The PDK used here is ASAP7 with modified .lib files: the timing, capacitance and power values were changed, while the .lef, .gds and wire RC files are unchanged. All results below are for the modified .lib, and differ from what the original PDK gives.

[src/rtl/load_store_unit_pkg.sv]
// Shared size codes, FSM state type and helpers for the load/store unit.
package load_store_unit_pkg;

  localparam logic [2:0] DATA_SIZE_BYTE        = 3'd0;
  localparam logic [2:0] DATA_SIZE_HALF_WORD   = 3'd1;
  localparam logic [2:0] DATA_SIZE_WORD        = 3'd2;
  localparam logic [2:0] DATA_SIZE_U_BYTE      = 3'd4;
  localparam logic [2:0] DATA_SIZE_U_HALF_WORD = 3'd5;

  typedef enum logic {
    LSU_IDLE = 1'b0,
    LSU_WAIT = 1'b1
  } lsu_state_e;

  function automatic logic size_is_legal(input logic [2:0] size);
    return (size == DATA_SIZE_BYTE)      || (size == DATA_SIZE_HALF_WORD) ||
           (size == DATA_SIZE_WORD)      || (size == DATA_SIZE_U_BYTE)    ||
           (size == DATA_SIZE_U_HALF_WORD);
  endfunction

endpackage

[src/rtl/lsu_data_align.sv]
// Combinational lane logic: byte enables, store replication, load extraction
// and extension, plus misaligned/illegal classification of a size/offset pair.
module lsu_data_align
  import load_store_unit_pkg::*;
(
  input  logic [2:0]  size,
  input  logic [1:0]  offset,
  input  logic [31:0] wdata,
  input  logic [31:0] rdata,
  output logic [3:0]  be,
  output logic [31:0] wdata_rep,
  output logic [31:0] rdata_ext,
  output logic        misaligned,
  output logic        illegal
);

  logic [15:0] lane;
  logic        sext;

  always_comb begin
    be         = '0;
    wdata_rep  = '0;
    rdata_ext  = '0;
    misaligned = 1'b0;
    illegal    = !size_is_legal(size);
    lane       = 16'(rdata >> {offset, 3'b000});
    sext       = !size[2];
    case (size)
      DATA_SIZE_BYTE, DATA_SIZE_U_BYTE: begin
        be        = 4'b0001 << offset;
        wdata_rep = {4{wdata[7:0]}};
        rdata_ext = {{24{lane[7] & sext}}, lane[7:0]};
      end
      DATA_SIZE_HALF_WORD, DATA_SIZE_U_HALF_WORD: begin
        misaligned = offset[0];
        be         = 4'b0011 << offset;
        wdata_rep  = {2{wdata[15:0]}};
        rdata_ext  = {{16{lane[15] & sext}}, lane[15:0]};
      end
      DATA_SIZE_WORD: begin
        misaligned = |offset;
        be         = 4'b1111;
        wdata_rep  = wdata;
        rdata_ext  = rdata;
      end
      default: ;
    endcase
  end

endmodule

[src/rtl/load_store_unit.sv]
// Load/store unit: classifies a core access, runs one byte-enabled memory
// transaction with req/ready handshake and timeout, returns extended load data.
//
//   state    | meaning
//   ---------+-----------------------------------------------------------
//   LSU_IDLE | no access outstanding; core_req classified combinationally
//   LSU_WAIT | mem_req held with registered attributes until ready/timeout
module load_store_unit
  import load_store_unit_pkg::*;
#(
  parameter int XLEN           = 32,
  parameter int TIMEOUT_CYCLES = 255
) (
  input  logic            clk,
  input  logic            rst_n,
  input  logic            core_req,
  input  logic            core_we,
  input  logic [2:0]      core_size,
  input  logic [XLEN-1:0] core_addr,
  input  logic [XLEN-1:0] core_wdata,
  output logic            core_stall,
  output logic            core_valid,
  output logic [XLEN-1:0] core_rdata,
  output logic            core_misaligned,
  output logic            core_err,
  output logic            mem_req,
  output logic            mem_we,
  output logic [XLEN-1:0] mem_addr,
  output logic [3:0]      mem_be,
  output logic [XLEN-1:0] mem_wdata,
  input  logic [XLEN-1:0] mem_rdata,
  input  logic            mem_ready
);

  localparam logic [7:0] CNT_LAST = 8'(TIMEOUT_CYCLES - 1);

  lsu_state_e state_q, state_d;
  logic [7:0] cnt_q;
  logic [2:0] size_q;
  logic [1:0] off_q;

  logic [2:0]      al_size;
  logic [1:0]      al_off;
  logic [3:0]      al_be;
  logic [XLEN-1:0] al_wdata;
  logic [XLEN-1:0] al_rdata;
  logic            al_misaligned;
  logic            al_illegal;
  logic            in_idle;
  logic            accept;
  logic            timeout;

  // One aligner serves both phases: request attributes in IDLE, load extract in WAIT.
  assign in_idle = (state_q == LSU_IDLE);
  assign al_size = in_idle ? core_size : size_q;
  assign al_off  = in_idle ? core_addr[1:0] : off_q;

  lsu_data_align u_align (
    .size       (al_size),
    .offset     (al_off),
    .wdata      (core_wdata),
    .rdata      (mem_rdata),
    .be         (al_be),
    .wdata_rep  (al_wdata),
    .rdata_ext  (al_rdata),
    .misaligned (al_misaligned),
    .illegal    (al_illegal)
  );

  assign accept  = in_idle && core_req && !al_illegal && !al_misaligned;
  assign timeout = (state_q == LSU_WAIT) && !mem_ready && (cnt_q == CNT_LAST);

  always_ff @(posedge clk or negedge rst_n) begin
    if (!rst_n) state_q <= LSU_IDLE;
    else        state_q <= state_d;
  end

  always_comb begin
    state_d    = state_q;
    core_stall = 1'b0;
    case (state_q)
      LSU_IDLE: begin
        core_stall = accept;
        if (accept) state_d = LSU_WAIT;
      end
      LSU_WAIT: begin
        core_stall = 1'b1;
        if (mem_ready || timeout) state_d = LSU_IDLE;
      end
      default: state_d = LSU_IDLE;
    endcase
  end

  always_ff @(posedge clk or negedge rst_n) begin
    if (!rst_n) begin
      mem_req         <= 1'b0;
      mem_we          <= 1'b0;
      mem_addr        <= '0;
      mem_be          <= '0;
      mem_wdata       <= '0;
      core_valid      <= 1'b0;
      core_misaligned <= 1'b0;
      core_err        <= 1'b0;
      core_rdata      <= '0;
      cnt_q           <= '0;
      size_q          <= '0;
      off_q           <= '0;
    end else begin
      core_valid      <= 1'b0;
      core_misaligned <= 1'b0;
      core_err        <= 1'b0;
      if (in_idle) begin
        if (core_req && al_illegal) begin
          core_err <= 1'b1;
        end else if (core_req && al_misaligned) begin
          core_misaligned <= 1'b1;
        end else if (accept) begin
          mem_req   <= 1'b1;
          mem_we    <= core_we;
          mem_addr  <= {core_addr[XLEN-1:2], 2'b00};
          mem_be    <= al_be;
          mem_wdata <= al_wdata;
          size_q    <= core_size;
          off_q     <= core_addr[1:0];
          cnt_q     <= '0;
        end
      end else begin
        // Ready on the last timeout cycle still completes the access.
        if (mem_ready) begin
          mem_req    <= 1'b0;
          core_valid <= 1'b1;
          if (!mem_we) core_rdata <= al_rdata;
        end else if (timeout) begin
          mem_req  <= 1'b0;
          core_err <= 1'b1;
        end else begin
          cnt_q <= cnt_q + 8'd1;
        end
      end
    end
  end

endmodule

[config.mk]
export PLATFORM = asap7
export DESIGN_NAME = load_store_unit
export DESIGN_NICKNAME = d
export VERILOG_FILES = /design/src/rtl/load_store_unit_pkg.sv /design/src/rtl/lsu_data_align.sv /design/src/rtl/load_store_unit.sv
export SDC_FILE = /design/constraint.sdc
export NUM_CORES = 1
export LEC_CHECK = 0
export BUFFER_PORTS_ARGS = -buffer_cell BUFx4_ASAP7_75t_R
export CAP_MARGIN = 20
export CORE_MARGIN = 1
export CORE_UTILIZATION = 30
export CORNER = TC
export DETAILED_ROUTE_END_ITERATION = 7
export PLACE_DENSITY = 0.53
export SYNTH_ARGS = -nofsm -noshare
export SYNTH_HDL_FRONTEND = slang
export SYNTH_HIERARCHICAL = 1
export SYNTH_MINIMUM_KEEP_SIZE = 0
export SYNTH_SLANG_ARGS = --single-unit
export TC_NLDM_LIB_FILES = /design/modified/asap7sc7p5t_AO_RVT_TT_nldm_211120.lib /design/modified/asap7sc7p5t_INVBUF_RVT_TT_nldm_220122.lib /design/modified/asap7sc7p5t_OA_RVT_TT_nldm_211120.lib /design/modified/asap7sc7p5t_SIMPLE_RVT_TT_nldm_211120.lib /design/modified/asap7sc7p5t_SEQ_RVT_TT_nldm_220123.lib
[constraint.sdc]
# times in ps, capacitances in fF
create_clock -name clk -period 330 [get_ports clk]
set_clock_uncertainty 5 [all_clocks]
set_input_delay 49.5 -clock clk [delete_from_list [all_inputs] [get_ports clk]]
set_output_delay 49.5 -clock clk [all_outputs]
set_load 1 [all_outputs]
[asap7_excerpts/config.mk]
# Some lines of asap7/config.mk
# The design's config.mk overrides what is set with ?=.
export DONT_USE_CELLS          = *x1p*_ASAP7* *xp*_ASAP7*
export DONT_USE_CELLS          += SDF* ICG*
export MIN_ROUTING_LAYER       ?= M2
export MIN_CLK_ROUTING_LAYER   ?= M4
export MAX_ROUTING_LAYER       ?= M7
[asap7_excerpts/tech.lef]
# Some lines of asap7/lef/asap7_tech_1x_201209.lef
LAYER M2
  TYPE ROUTING ;
  DIRECTION HORIZONTAL ;
  WIDTH 0.018 ;
  PITCH 0.045 0.036 ;
END M2
LAYER M3
  TYPE ROUTING ;
  DIRECTION VERTICAL ;
  PITCH 0.036 ;
  WIDTH 0.018 ;
END M3
LAYER M4
  TYPE ROUTING ;
  DIRECTION HORIZONTAL ;
  PITCH 0.048 ;
  WIDTH 0.024 ;
END M4
LAYER M5
  TYPE ROUTING ;
  DIRECTION VERTICAL ;
  PITCH 0.048 ;
  WIDTH 0.024 ;
END M5
LAYER M6
  TYPE ROUTING ;
  DIRECTION HORIZONTAL ;
  PITCH 0.064 ;
  WIDTH 0.032 ;
END M6
LAYER M7
  TYPE ROUTING ;
  DIRECTION VERTICAL ;
  PITCH 0.064 ;
  WIDTH 0.032 ;
  TYPE ROUTING ;
  DIRECTION VERTICAL ;
END M7
# Some lines of asap7/lef/asap7sc7p5t_28_R_1x_220121a.lef
SITE asap7sc7p5t
  CLASS CORE ;
  SIZE 0.054 BY 0.270 ;
END asap7sc7p5t
[asap7_excerpts/setRC.tcl]
# Some lines of asap7/setRC.tcl
# Resistance in kohm and capacitance in fF, per um of wire. Final timing uses extracted values instead.
set_layer_rc -layer M2 -resistance 4.62311E-02 -capacitance 1.84542E-01
set_layer_rc -layer M3 -resistance 3.63251E-02 -capacitance 1.53955E-01
set_layer_rc -layer M4 -resistance 2.03083E-02 -capacitance 1.89434E-01
set_layer_rc -layer M5 -resistance 1.93005E-02 -capacitance 1.71593E-01
set_layer_rc -layer M6 -resistance 1.18619E-02 -capacitance 1.76146E-01
set_layer_rc -layer M7 -resistance 1.25311E-02 -capacitance 1.47030E-01
set_wire_rc -signal -resistance 3.23151E-02 -capacitance 1.73323E-01
set_wire_rc -clock -resistance 5.13971E-02 -capacitance 1.44549E-01
[asap7_excerpts/modified/cells.lib]
/* Modified .lib (not the original ASAP7 values) */
/* An excerpt, not the whole library; the values are the modified ones that the flow read. Cells:
   for some kinds of gate, the type with the most instances after synthesis. Some cells of the worst
   setup path after synthesis are included. Delay tables are given for some arcs of that path, cut
   to the rows and columns near its slews and loads. Of an arc's conditions, only those that set its
   delay on the path are kept. Further tables are examples, with their first few index points only.
   All files have the units and conditions of the first. Other cells, attributes and tables are
   omitted. */
/* /design/modified/asap7sc7p5t_AO_RVT_TT_nldm_211120.lib (modified) */
library (asap7sc7p5t_AO_RVT_TT_nldm_211120) {
  delay_model : table_lookup;
  capacitive_load_unit (1,ff);
  leakage_power_unit : "1pW";
  time_unit : "1ps";
  voltage_unit : "1V";
  input_threshold_pct_fall : 50;
  input_threshold_pct_rise : 50;
  nom_voltage : 0.7;
  output_threshold_pct_fall : 50;
  output_threshold_pct_rise : 50;
  slew_lower_threshold_pct_fall : 10;
  slew_lower_threshold_pct_rise : 10;
  slew_upper_threshold_pct_fall : 90;
  slew_upper_threshold_pct_rise : 90;
  lu_table_template (delay_template_7x7_x1) {
    variable_1 : input_net_transition;
    variable_2 : total_output_net_capacitance;
  }
  power_lut_template (power_template_7x7_x1) {
    variable_1 : input_transition_time;
    variable_2 : total_output_net_capacitance;
  }
  cell (AO21x1_ASAP7_75t_R) {
    area : 0.08748;
    leakage_power () {
      value : 157.733;
    }
    pin (Y) {
      direction : output;
      function : "(A1 * A2) + (B)";
      timing () {
        related_pin : "B";
        timing_sense : positive_unate;
        timing_type : combinational;
        when : "(!A1 * A2)";
        cell_fall (delay_template_7x7_x1) {
          index_1 ("5, 10, 20");
          index_2 ("0.72, 1.44, 2.88, 5.76");
          values ( \
            "16.0237, 18.3731, 22.4285, 29.8759", \
            "16.985, 19.3346, 23.3875, 30.8393", \
            "18.9554, 21.2894, 25.349, 32.8064" \
          );
        }
      }
      internal_power () {
        related_pin : "B";
        when : "(!A1 * !A2)";
        rise_power (power_template_7x7_x1) {
          index_1 ("5, 10, 20");
          index_2 ("0.72, 1.44");
          values ( \
            "0.0919755, 0.0956647", \
            "0.0881899, 0.0916707", \
            "0.0844808, 0.0874143" \
          );
        }
      }
    }
    pin (A1) {
      direction : input;
      capacitance : 0.4337;
    }
    pin (A2) {
      direction : input;
      capacitance : 0.444616;
    }
    pin (B) {
      direction : input;
      capacitance : 0.445175;
    }
  }
}
/* /design/modified/asap7sc7p5t_INVBUF_RVT_TT_nldm_220122.lib (modified) */
library (asap7sc7p5t_INVBUF_RVT_TT_nldm_211120) {
  lu_table_template (delay_template_7x7_x1) {
    variable_1 : input_net_transition;
    variable_2 : total_output_net_capacitance;
  }
  cell (BUFx2_ASAP7_75t_R) {
    area : 0.0729;
    leakage_power () {
      value : 218.282;
    }
    pin (Y) {
      direction : output;
      function : "A";
    }
    pin (A) {
      direction : input;
      capacitance : 0.432766;
    }
  }
  cell (BUFx3_ASAP7_75t_R) {
    area : 0.08748;
    pin (Y) {
      direction : output;
      function : "A";
      timing () {
        related_pin : "A";
        timing_sense : positive_unate;
        timing_type : combinational;
        cell_rise (delay_template_7x7_x1) {
          index_1 ("10, 20, 40, 80");
          index_2 ("2.88, 5.76, 11.52, 23.04");
          values ( \
            "13.6522, 16.6053, 22.1246, 32.8777", \
            "15.9394, 18.8727, 24.3328, 35.0898", \
            "19.6483, 22.6306, 28.1596, 38.9051", \
            "24.6807, 27.6907, 33.2239, 43.9894" \
          );
        }
      }
    }
    pin (A) {
      direction : input;
      capacitance : 0.509968;
    }
  }
  cell (INVx1_ASAP7_75t_R) {
    area : 0.04374;
    leakage_power () {
      value : 118.688;
    }
    pin (Y) {
      direction : output;
      function : "!A";
      timing () {
        related_pin : "A";
        timing_sense : negative_unate;
        timing_type : combinational;
        cell_rise (delay_template_7x7_x1) {
          index_1 ("5, 10, 20");
          index_2 ("0.72, 1.44, 2.88");
          values ( \
            "4.28243, 6.10158, 9.65681", \
            "5.3936, 7.20186, 10.734", \
            "7.18778, 9.46653, 13.1221" \
          );
        }
      }
    }
    pin (A) {
      direction : input;
      capacitance : 0.675722;
    }
  }
}
/* /design/modified/asap7sc7p5t_OA_RVT_TT_nldm_211120.lib (modified) */
library (asap7sc7p5t_OA_RVT_TT_nldm_211120) {
  lu_table_template (delay_template_7x7_x1) {
    variable_1 : input_net_transition;
    variable_2 : total_output_net_capacitance;
  }
  cell (OA21x2_ASAP7_75t_R) {
    area : 0.10206;
    pin (Y) {
      direction : output;
      function : "(A1 * B) + (A2 * B)";
      timing () {
        related_pin : "A2";
        timing_sense : positive_unate;
        timing_type : combinational;
        cell_rise (delay_template_7x7_x1) {
          index_1 ("20, 40");
          index_2 ("1.44, 2.88, 5.76");
          values ( \
            "23.5766, 27.0616, 33.0341", \
            "28.6304, 32.1631, 38.1801" \
          );
        }
      }
    }
    pin (A1) {
      direction : input;
      capacitance : 0.593512;
    }
    pin (A2) {
      direction : input;
      capacitance : 0.625833;
    }
    pin (B) {
      direction : input;
      capacitance : 0.61274;
    }
  }
  cell (OA31x2_ASAP7_75t_R) {
    area : 0.2187;
    leakage_power () {
      value : 355.487;
    }
    pin (Y) {
      direction : output;
      function : "(A1 * B1) + (A2 * B1) + (A3 * B1)";
    }
    pin (A1) {
      direction : input;
      capacitance : 0.943479;
    }
    pin (A2) {
      direction : input;
      capacitance : 0.948359;
    }
    pin (A3) {
      direction : input;
      capacitance : 1.13809;
    }
    pin (B1) {
      direction : input;
      capacitance : 0.536926;
    }
  }
}
/* /design/modified/asap7sc7p5t_SIMPLE_RVT_TT_nldm_211120.lib (modified) */
library (asap7sc7p5t_SIMPLE_RVT_TT_nldm_211120) {
  lu_table_template (delay_template_7x7_x1) {
    variable_1 : input_net_transition;
    variable_2 : total_output_net_capacitance;
  }
  power_lut_template (power_template_7x7_x1) {
    variable_1 : input_transition_time;
    variable_2 : total_output_net_capacitance;
  }
  cell (AND2x2_ASAP7_75t_R) {
    area : 0.08748;
    leakage_power () {
      value : 322.04;
    }
    pin (Y) {
      direction : output;
      function : "(A * B)";
      internal_power () {
        related_pin : "B";
        rise_power (power_template_7x7_x1) {
          index_1 ("5, 10");
          index_2 ("1.44, 2.88");
          values ( \
            "0.113813, 0.118966", \
            "0.111615, 0.116711" \
          );
        }
      }
    }
    pin (A) {
      direction : input;
      capacitance : 0.507492;
    }
    pin (B) {
      direction : input;
      capacitance : 0.552638;
    }
  }
  cell (AND4x1_ASAP7_75t_R) {
    area : 0.10206;
    pin (Y) {
      direction : output;
      function : "(A * B * C * D)";
      timing () {
        related_pin : "C";
        timing_sense : positive_unate;
        timing_type : combinational;
        cell_rise (delay_template_7x7_x1) {
          index_1 ("5, 10, 20");
          index_2 ("0.72, 1.44, 2.88");
          values ( \
            "22.4245, 25.629, 31.0019", \
            "23.2147, 26.4095, 31.7851", \
            "24.6191, 27.812, 33.1823" \
          );
        }
      }
    }
    pin (A) {
      direction : input;
      capacitance : 0.624351;
    }
    pin (B) {
      direction : input;
      capacitance : 0.580147;
    }
    pin (C) {
      direction : input;
      capacitance : 0.576769;
    }
    pin (D) {
      direction : input;
      capacitance : 0.596168;
    }
  }
  cell (NAND2x1_ASAP7_75t_R) {
    area : 0.08748;
    leakage_power () {
      value : 165.136;
    }
    pin (Y) {
      direction : output;
      function : "(!A) + (!B)";
      timing () {
        related_pin : "A";
        timing_sense : negative_unate;
        timing_type : combinational;
        cell_rise (delay_template_7x7_x1) {
          index_1 ("5, 10");
          index_2 ("0.72, 1.44, 2.88");
          values ( \
            "10.9997, 14.1418, 20.2702", \
            "12.818, 16.0632, 22.1712" \
          );
        }
      }
    }
    pin (A) {
      direction : input;
      capacitance : 0.871361;
    }
    pin (B) {
      direction : input;
      capacitance : 0.871491;
    }
  }
  cell (NOR2x1_ASAP7_75t_R) {
    area : 0.08748;
    leakage_power () {
      value : 169.87;
    }
    pin (Y) {
      direction : output;
      function : "(!A * !B)";
      timing () {
        related_pin : "A";
        timing_sense : negative_unate;
        timing_type : combinational;
        cell_fall (delay_template_7x7_x1) {
          index_1 ("20, 40");
          index_2 ("0.72, 1.44");
          values ( \
            "12.1583, 14.6199", \
            "16.1172, 19.571" \
          );
        }
      }
    }
    pin (A) {
      direction : input;
      capacitance : 0.951292;
    }
    pin (B) {
      direction : input;
      capacitance : 0.966321;
    }
  }
  cell (OR2x2_ASAP7_75t_R) {
    area : 0.08748;
    pin (Y) {
      direction : output;
      function : "(A) + (B)";
      timing () {
        related_pin : "A";
        timing_sense : positive_unate;
        timing_type : combinational;
        cell_rise (delay_template_7x7_x1) {
          index_1 ("5, 10, 20");
          index_2 ("1.44, 2.88, 5.76");
          values ( \
            "13.0831, 15.4687, 19.7362", \
            "14.3305, 16.7274, 20.9969", \
            "16.7117, 19.0776, 23.3453" \
          );
        }
      }
    }
    pin (A) {
      direction : input;
      capacitance : 0.496583;
    }
    pin (B) {
      direction : input;
      capacitance : 0.510349;
    }
  }
  cell (OR4x1_ASAP7_75t_R) {
    area : 0.10206;
    leakage_power () {
      value : 159.888;
    }
    pin (Y) {
      direction : output;
      function : "(A) + (B) + (C) + (D)";
    }
    pin (A) {
      direction : input;
      capacitance : 0.584252;
    }
    pin (B) {
      direction : input;
      capacitance : 0.540818;
    }
    pin (C) {
      direction : input;
      capacitance : 0.536821;
    }
    pin (D) {
      direction : input;
      capacitance : 0.555887;
    }
  }
  cell (TIEHIx1_ASAP7_75t_R) {
    area : 0.04374;
    leakage_power () {
      value : 2.02548;
    }
    pin (H) {
      direction : output;
      function : "1";
    }
  }
  cell (XOR2x1_ASAP7_75t_R) {
    area : 0.17496;
    leakage_power () {
      value : 491.991;
    }
    pin (Y) {
      direction : output;
      function : "(A * !B) + (!A * B)";
      timing () {
        related_pin : "A";
        timing_sense : positive_unate;
        timing_type : combinational;
        when : "!B";
        cell_rise (delay_template_7x7_x1) {
          index_1 ("5, 10, 20");
          index_2 ("0.72, 1.44");
          values ( \
            "18.3928, 21.7663", \
            "20.2224, 23.5297", \
            "23.6621, 26.9364" \
          );
        }
      }
    }
    pin (A) {
      direction : input;
      capacitance : 1.30634;
    }
    pin (B) {
      direction : input;
      capacitance : 1.30942;
    }
  }
}
/* /design/modified/asap7sc7p5t_SEQ_RVT_TT_nldm_220123.lib (modified) */
library (asap7sc7p5t_SEQ_RVT_TT_nldm_220123) {
  lu_table_template (delay_template_7x7) {
    variable_1 : input_net_transition;
    variable_2 : total_output_net_capacitance;
  }
  power_lut_template (passive_power_template_7x1) {
    variable_1 : input_transition_time;
  }
  cell (DFFASRHQNx1_ASAP7_75t_R) {
    area : 0.37908;
    leakage_power () {
      value : 487.658;
    }
    pin (QN) {
      direction : output;
      function : "IQN";
      timing () {
        related_pin : "CLK";
        timing_sense : non_unate;
        timing_type : rising_edge;
        cell_rise (delay_template_7x7) {
          index_1 ("5, 10, 20");
          index_2 ("0.72, 1.44");
          values ( \
            "54.3632, 59.861", \
            "56.1913, 61.6873", \
            "59.7481, 65.2624" \
          );
        }
      }
    }
    pin (CLK) {
      direction : input;
      capacitance : 0.476786;
      internal_power () {
        when : "(!D * !RESETN * !SETN * !QN)";
        rise_power (passive_power_template_7x1) {
          index_1 ("5, 10, 20");
          values ( \
            "0.141517, 0.139977, 0.137391" \
          );
        }
      }
    }
    pin (D) {
      direction : input;
      capacitance : 0.578529;
    }
    pin (RESETN) {
      direction : input;
      capacitance : 0.761984;
    }
    pin (SETN) {
      direction : input;
      capacitance : 1.11183;
    }
    ff (IQN,IQNN) {
      clear : "!SETN";
      clocked_on : "CLK";
      next_state : "!D";
      preset : "!RESETN";
    }
  }
}
# results with the modified .lib
Use of the excerpt's cells after synthesis
{ "synth_cells_by_type": {"columns": ["cell", "count", "area_um2"], "rows": [
  ["AO21x1", 150, 13.122],
  ["INVx1", 120, 5.249],
  ["DFFASRHQNx1", 117, 44.352],
  ["AND2x2", 105, 9.185],
  ["BUFx2", 71, 5.176],
  ["NOR2x1", 48, 4.199],
  ["OA31x2", 16, 3.499],
  ["OA21x2", 6, 0.612],
  ["OR4x1", 5, 0.510],
  ["AND4x1", 4, 0.408],
  ["BUFx3", 3, 0.262],
  ["NAND2x1", 3, 0.262],
  ["OR2x2", 3, 0.262],
  ["XOR2x1", 1, 0.175],
  ["TIEHIx1", 1, 0.044],
  ["types not in the excerpt (21)", 102, 12.145],
  ["total", 755, 99.465]
]} }

Slew, load and delay along the worst setup path after synthesis
No wires, ideal clock.
{ "synth_path_start": {"kind": "register to register", "launch_clock_arrival_ps": 0.0} }
{ "synth_path_arcs": {"columns": ["cell", "arc", "edges", "input_slew_ps", "fanout", "load_cap_fF", "arc_delay_ps"], "rows": [
  ["DFFASRHQNx1", "CLK -> QN", "rise -> rise", 0.0, 2, 1.13, 55.7],
  ["BUFx3", "A -> Y", "rise -> rise", 24.6, 10, 8.48, 22.3],
  ["BUFx2", "A -> Y", "rise -> rise", 20.3, 10, 6.69, 23.4],
  ["NOR2x1", "A -> Y", "rise -> fall", 23.1, 1, 0.45, 11.8],
  ["AO21x1", "B -> Y", "fall -> fall", 10.8, 4, 2.17, 21.6],
  ["INVx1", "A -> Y", "fall -> rise", 14.8, 4, 1.94, 9.5],
  ["BUFx2", "A -> Y", "rise -> rise", 12.8, 10, 5.01, 19.4],
  ["OR2x2", "A -> Y", "rise -> rise", 18.0, 1, 0.43, 14.6],
  ["BUFx2", "A -> Y", "rise -> rise", 4.9, 9, 5.09, 17.6],
  ["INVx1", "A -> Y", "rise -> fall", 18.3, 3, 1.57, 8.2],
  ["INVx1", "A -> Y", "fall -> rise", 9.2, 2, 1.15, 6.3],
  ["AND4x1", "C -> Y", "rise -> rise", 8.1, 1, 0.43, 21.6],
  ["BUFx2", "A -> Y", "rise -> rise", 9.5, 8, 3.55, 16.4],
  ["BUFx2", "A -> Y", "rise -> rise", 13.7, 10, 5.29, 20.0],
  ["BUFx2", "A -> Y", "rise -> rise", 18.9, 10, 6.37, 22.7],
  ["OA21x2", "A2 -> Y", "rise -> rise", 22.1, 1, 0.58, 22.0]
]} }
{ "synth_path_end": {"arrival_time_ps": 313.1, "required_time_ps": 305.2, "slack_ps": -8.0} }

# results with the modified .lib
==> key figures <==
Placement
  – Dpl cells: 1164
  – Port buffer count: ~210
  – Dpl hpwl: a little under 2000 um
  – Setup WS pre-CTS: between 15 and 20 ps
  – GP Congestion: between 0.5 and 0.6
  – Placement Cell Area: 126.1 um2

Critical path
  – CP arrival: slightly below 300 ps
  – CP Cell Sequence: BUFx6f -> NOR2x1 -> AO21x1 -> NOR2x1 -> AND2x2 -> OA21x2 -> AO21x1 -> OR4x1 -> NAND2x1 -> BUFx4f
  – Slowest CP cell: DFFASRHQNx1
  – CP peak stage delay: a little under 70 ps
  – R2R cell count: 14
  – Crit Reg-Reg Startpoint: state_q
  – Req. time, crit path: 276 ps
  – R2r endpoint: mem_wdata[16]
  – R2r setup slk: approximately 10 ps
  – Critical Path Fanout Max: 5
  – Startpoint Class: flop
  – Crit Path Category: flop to output port
  – Setup crit end kind: output port

Die
  – Starting Density: a little under a third
  – Cell Rows: 67
  – Die Wd: just over 20 um
  – CORE AREA: 328.2 um2
  – Chip Height: 20.21 um
  – DIE AREA: 408.4 um2
  – IO Count: 210

Power
  – Worst VDD drop: between 5000 and 6000 uV
  – NetSw: 898.7 uW
  – Sequential power share: 19.0%
  – Clock power frac: 23.2%
  – Comb power frac: 57.9%
  – Cell Int Power: 1.399 mW
  – Leak: 179.5 nW
  – PwrDens: 17200 mW/mm2
  – Switch share: between 30% and 40%

STA
  – Min cycle time layout: roughly 340 ps
  – Final critical-path share of the clock period: 104.5%
  – Final hold slack: around 9.1 ps
  – Worst slew pin tran: 168.7 ps
  – Setup TNS: -14.79 ps
  – Slew margin rel.: about 47%
  – FMAX: 2900 MHz
  – Worst Slack Setup Final: -14.79 ps
  – Slew Viols, Final: 0
  – Final setup violation count: 1
  – RSZ-0062 raised after global routing: true
  – Final hold vios: 0

Yosys
  – Synth area leaders: DFFASRHQNx1 (45%), AO21x1 (13%), AND2x2 (9.2%)
  – Sequential area share after synthesis: 44.59%
  – Syn. warnings: 33
  – Post-synth top cells: AO21x1 (150), INVx1 (120), DFFASRHQNx1 (117)
  – Post-synth ARST share: 100.0%
  – Simple-gate area share of the yosys netlist: a little under a fifth
  – Complex-gate fraction of the synthesized area: around a quarter
  – Avg Inst Size Synth: 0.1317 um2
  – Post-synthesis adder-cell area fraction: 0%
  – Syn Inst Count: 755
  – Flops & latches, synth: 117
  – Mapped cell area: 99.47 um2
  – Most common cell in the netlist: AO21x1
  – Post-synthesis xor/xnor area fraction: less than 1%
  – Ys flop type: DFFASRHQNx1
  – Top cell type's share of synthesized area: around 45%
  – Top cell type by total area after synthesis: DFFASRHQNx1
  – Largest family of logic cells by synthesized area: compound AO/OA/AOI/OAI gates
  – Netlist cell types: 36

Clock tree
  – CTS Buf Count: 17
  – Skew-Pair Late Insertion Delay: ~53 ps
  – CTS tree: done
  – Clock sink count: 117
  – Clk pin slew, worst setup/hold paths: 11 ps
  – Clock buffer depth: 2
  – H-tree lvl count: 4
  – Clock root cell: BUFx4

Worst hold path
  – Worst hold endpoint: off_q[0]
  – Hold wc startpoint: core_addr[0]
  – Worst Hold Depth: 2
  – HP Class: input port to flop

Outcome
  – Failing checks: negative setup slack
  – Status: finished, violations left

Finish
  – Share of cells above drive strength 1: 39.81%
  – Layout Area Growth over Synthesis: 34.32%
  – Ant. Diodes: 0
  – Non-filler cells, final: 1209
  – Post-route cell area: 133.6 um2
  – Nets: 1167

Route
  – Wire length per cell: 2.172 um
  – Initial drt markers: 164
  – Via density: around 6.3
  – Total wire length: 2626 um
  – Vias: 7599
  – Post-route ant nets: 0
  – DRT Pass-1 Iters: 3
  – # DRC: 0

Global route
  – Global-route wire length before repair: 3934 um
  – Largest net degree at the start of global routing: 75
  – Grt total ovfl: 0
  – Vias in the first global route: 7156
  – GRT Resource Usage Total: 7.788%

Job
  – Number of max-cap violations: 0
==> flip-flops by register name (all words and copies together), names as in the netlist, 2 cells and up <==
| signal | flops |
|---|---|
| mem_wdata | 32 |
| cnt_q | 8 |
| mem_be | 4 |
| size_q | 3 |
| core_rdata | 32 |
| off_q | 2 |
| mem_addr | 30 |
==> power groups by stage <==
stage               clock network, mW  registers, mW  logic, mW
floorplan                           0          0.417      0.967
global placement                    0          0.438       1.31
detailed placement                  0          0.438       1.31
CTS                             0.539          0.437       1.34
global route                    0.553          0.445       1.41
finish                          0.532          0.436       1.33
==> placed cells by master, fill, tap and decap left out, types with 4 or more instances in the layout <==
master,instances
BUFx4,207
AOI21x1,5
INVx2,4
BUFx6f,13
OA211x2,7
OR3x1,5
AO32x1,11
AND4x1,4
BUFx2,4
AO21x1,150
AND2x2,105
AO22x1,21
DFFASRHQNx1,117
BUFx10,16
TIEHIx1,117
OR4x1,5
AO221x1,7
NOR2x1,48
INVx1,120
BUFx24,4
AND3x1,22
BUFx3,35
OA21x2,6
OA31x2,16
==> how the worst max path moves through the flow <==
| stage | startpoint | end | depth (start not counted) |
|---|---|---|---|
| finish | state_q | core_stall | 10 |
| global route | state_q | core_stall | 10 |
| CTS | state_q | core_stall | 10 |
| detailed placement | state_q | mem_addr[29] | 13 |
| global placement | state_q | mem_addr[29] | 13 |
| floorplan | state_q | core_stall | 12 |
==> per-stage QoR <==
step                      utilization [%]  power (mW)
after floorplan                         -       1.384
after global placement              38.41       1.750
after detailed placement            38.41       1.753
after CTS                           40.61       2.315
after global routing                40.70       2.412
final                               40.70       2.298
==> layout make-up <==
class	count	area [um2]
fillers	1728	194.6
flip-flops and latches	117	44.35
multi-input cells	431	42.73
repair buffers	255	25.81
clock buffers	27	5.934
inverters	122	5.365
tie cells	119	5.205
well taps	134	3.907
clock inverters	4	0.2916
==> layer usage <==
metal / global-route usage, % / up-vias / routed length (um)
M7: 0 / - / 0
M6: 0 / 0 / 0
M5: 2.873 / 0 / 135
M4: 3.231 / 120 / 261
M3: 14.37 / 441 / 1167
M2: 17.96 / 4106 / 1061
M1: - / 2932 / -
==> cell families (layout without fill, tap and decap cells) <==
group,Yosys count,after routing
AO/OA/AOI/OAI,229,229
XOR/XNOR,1,1
buffers and inverters,205,408
flip-flops,117,117
other,2,119
AND/OR/NAND/NOR,201,201
==> what timing repair did <==
item,CTS,global route
resized for setup,3,0
hold buffers,3,0
pin swaps,5,2
endpoints found under the setup margin,1,34
endpoints found under the hold margin,1,0
gates cloned,1,0
setup buffers,7,3
==> critical path: cells and delay by family (launching register included) <==
kind | cells | cell delay, ps
simple gates | 5 | 81
buf+inv | 2 | 32
compound gates | 3 | 56
flops | 1 | 68
Power figures use the tool's default switching activity.
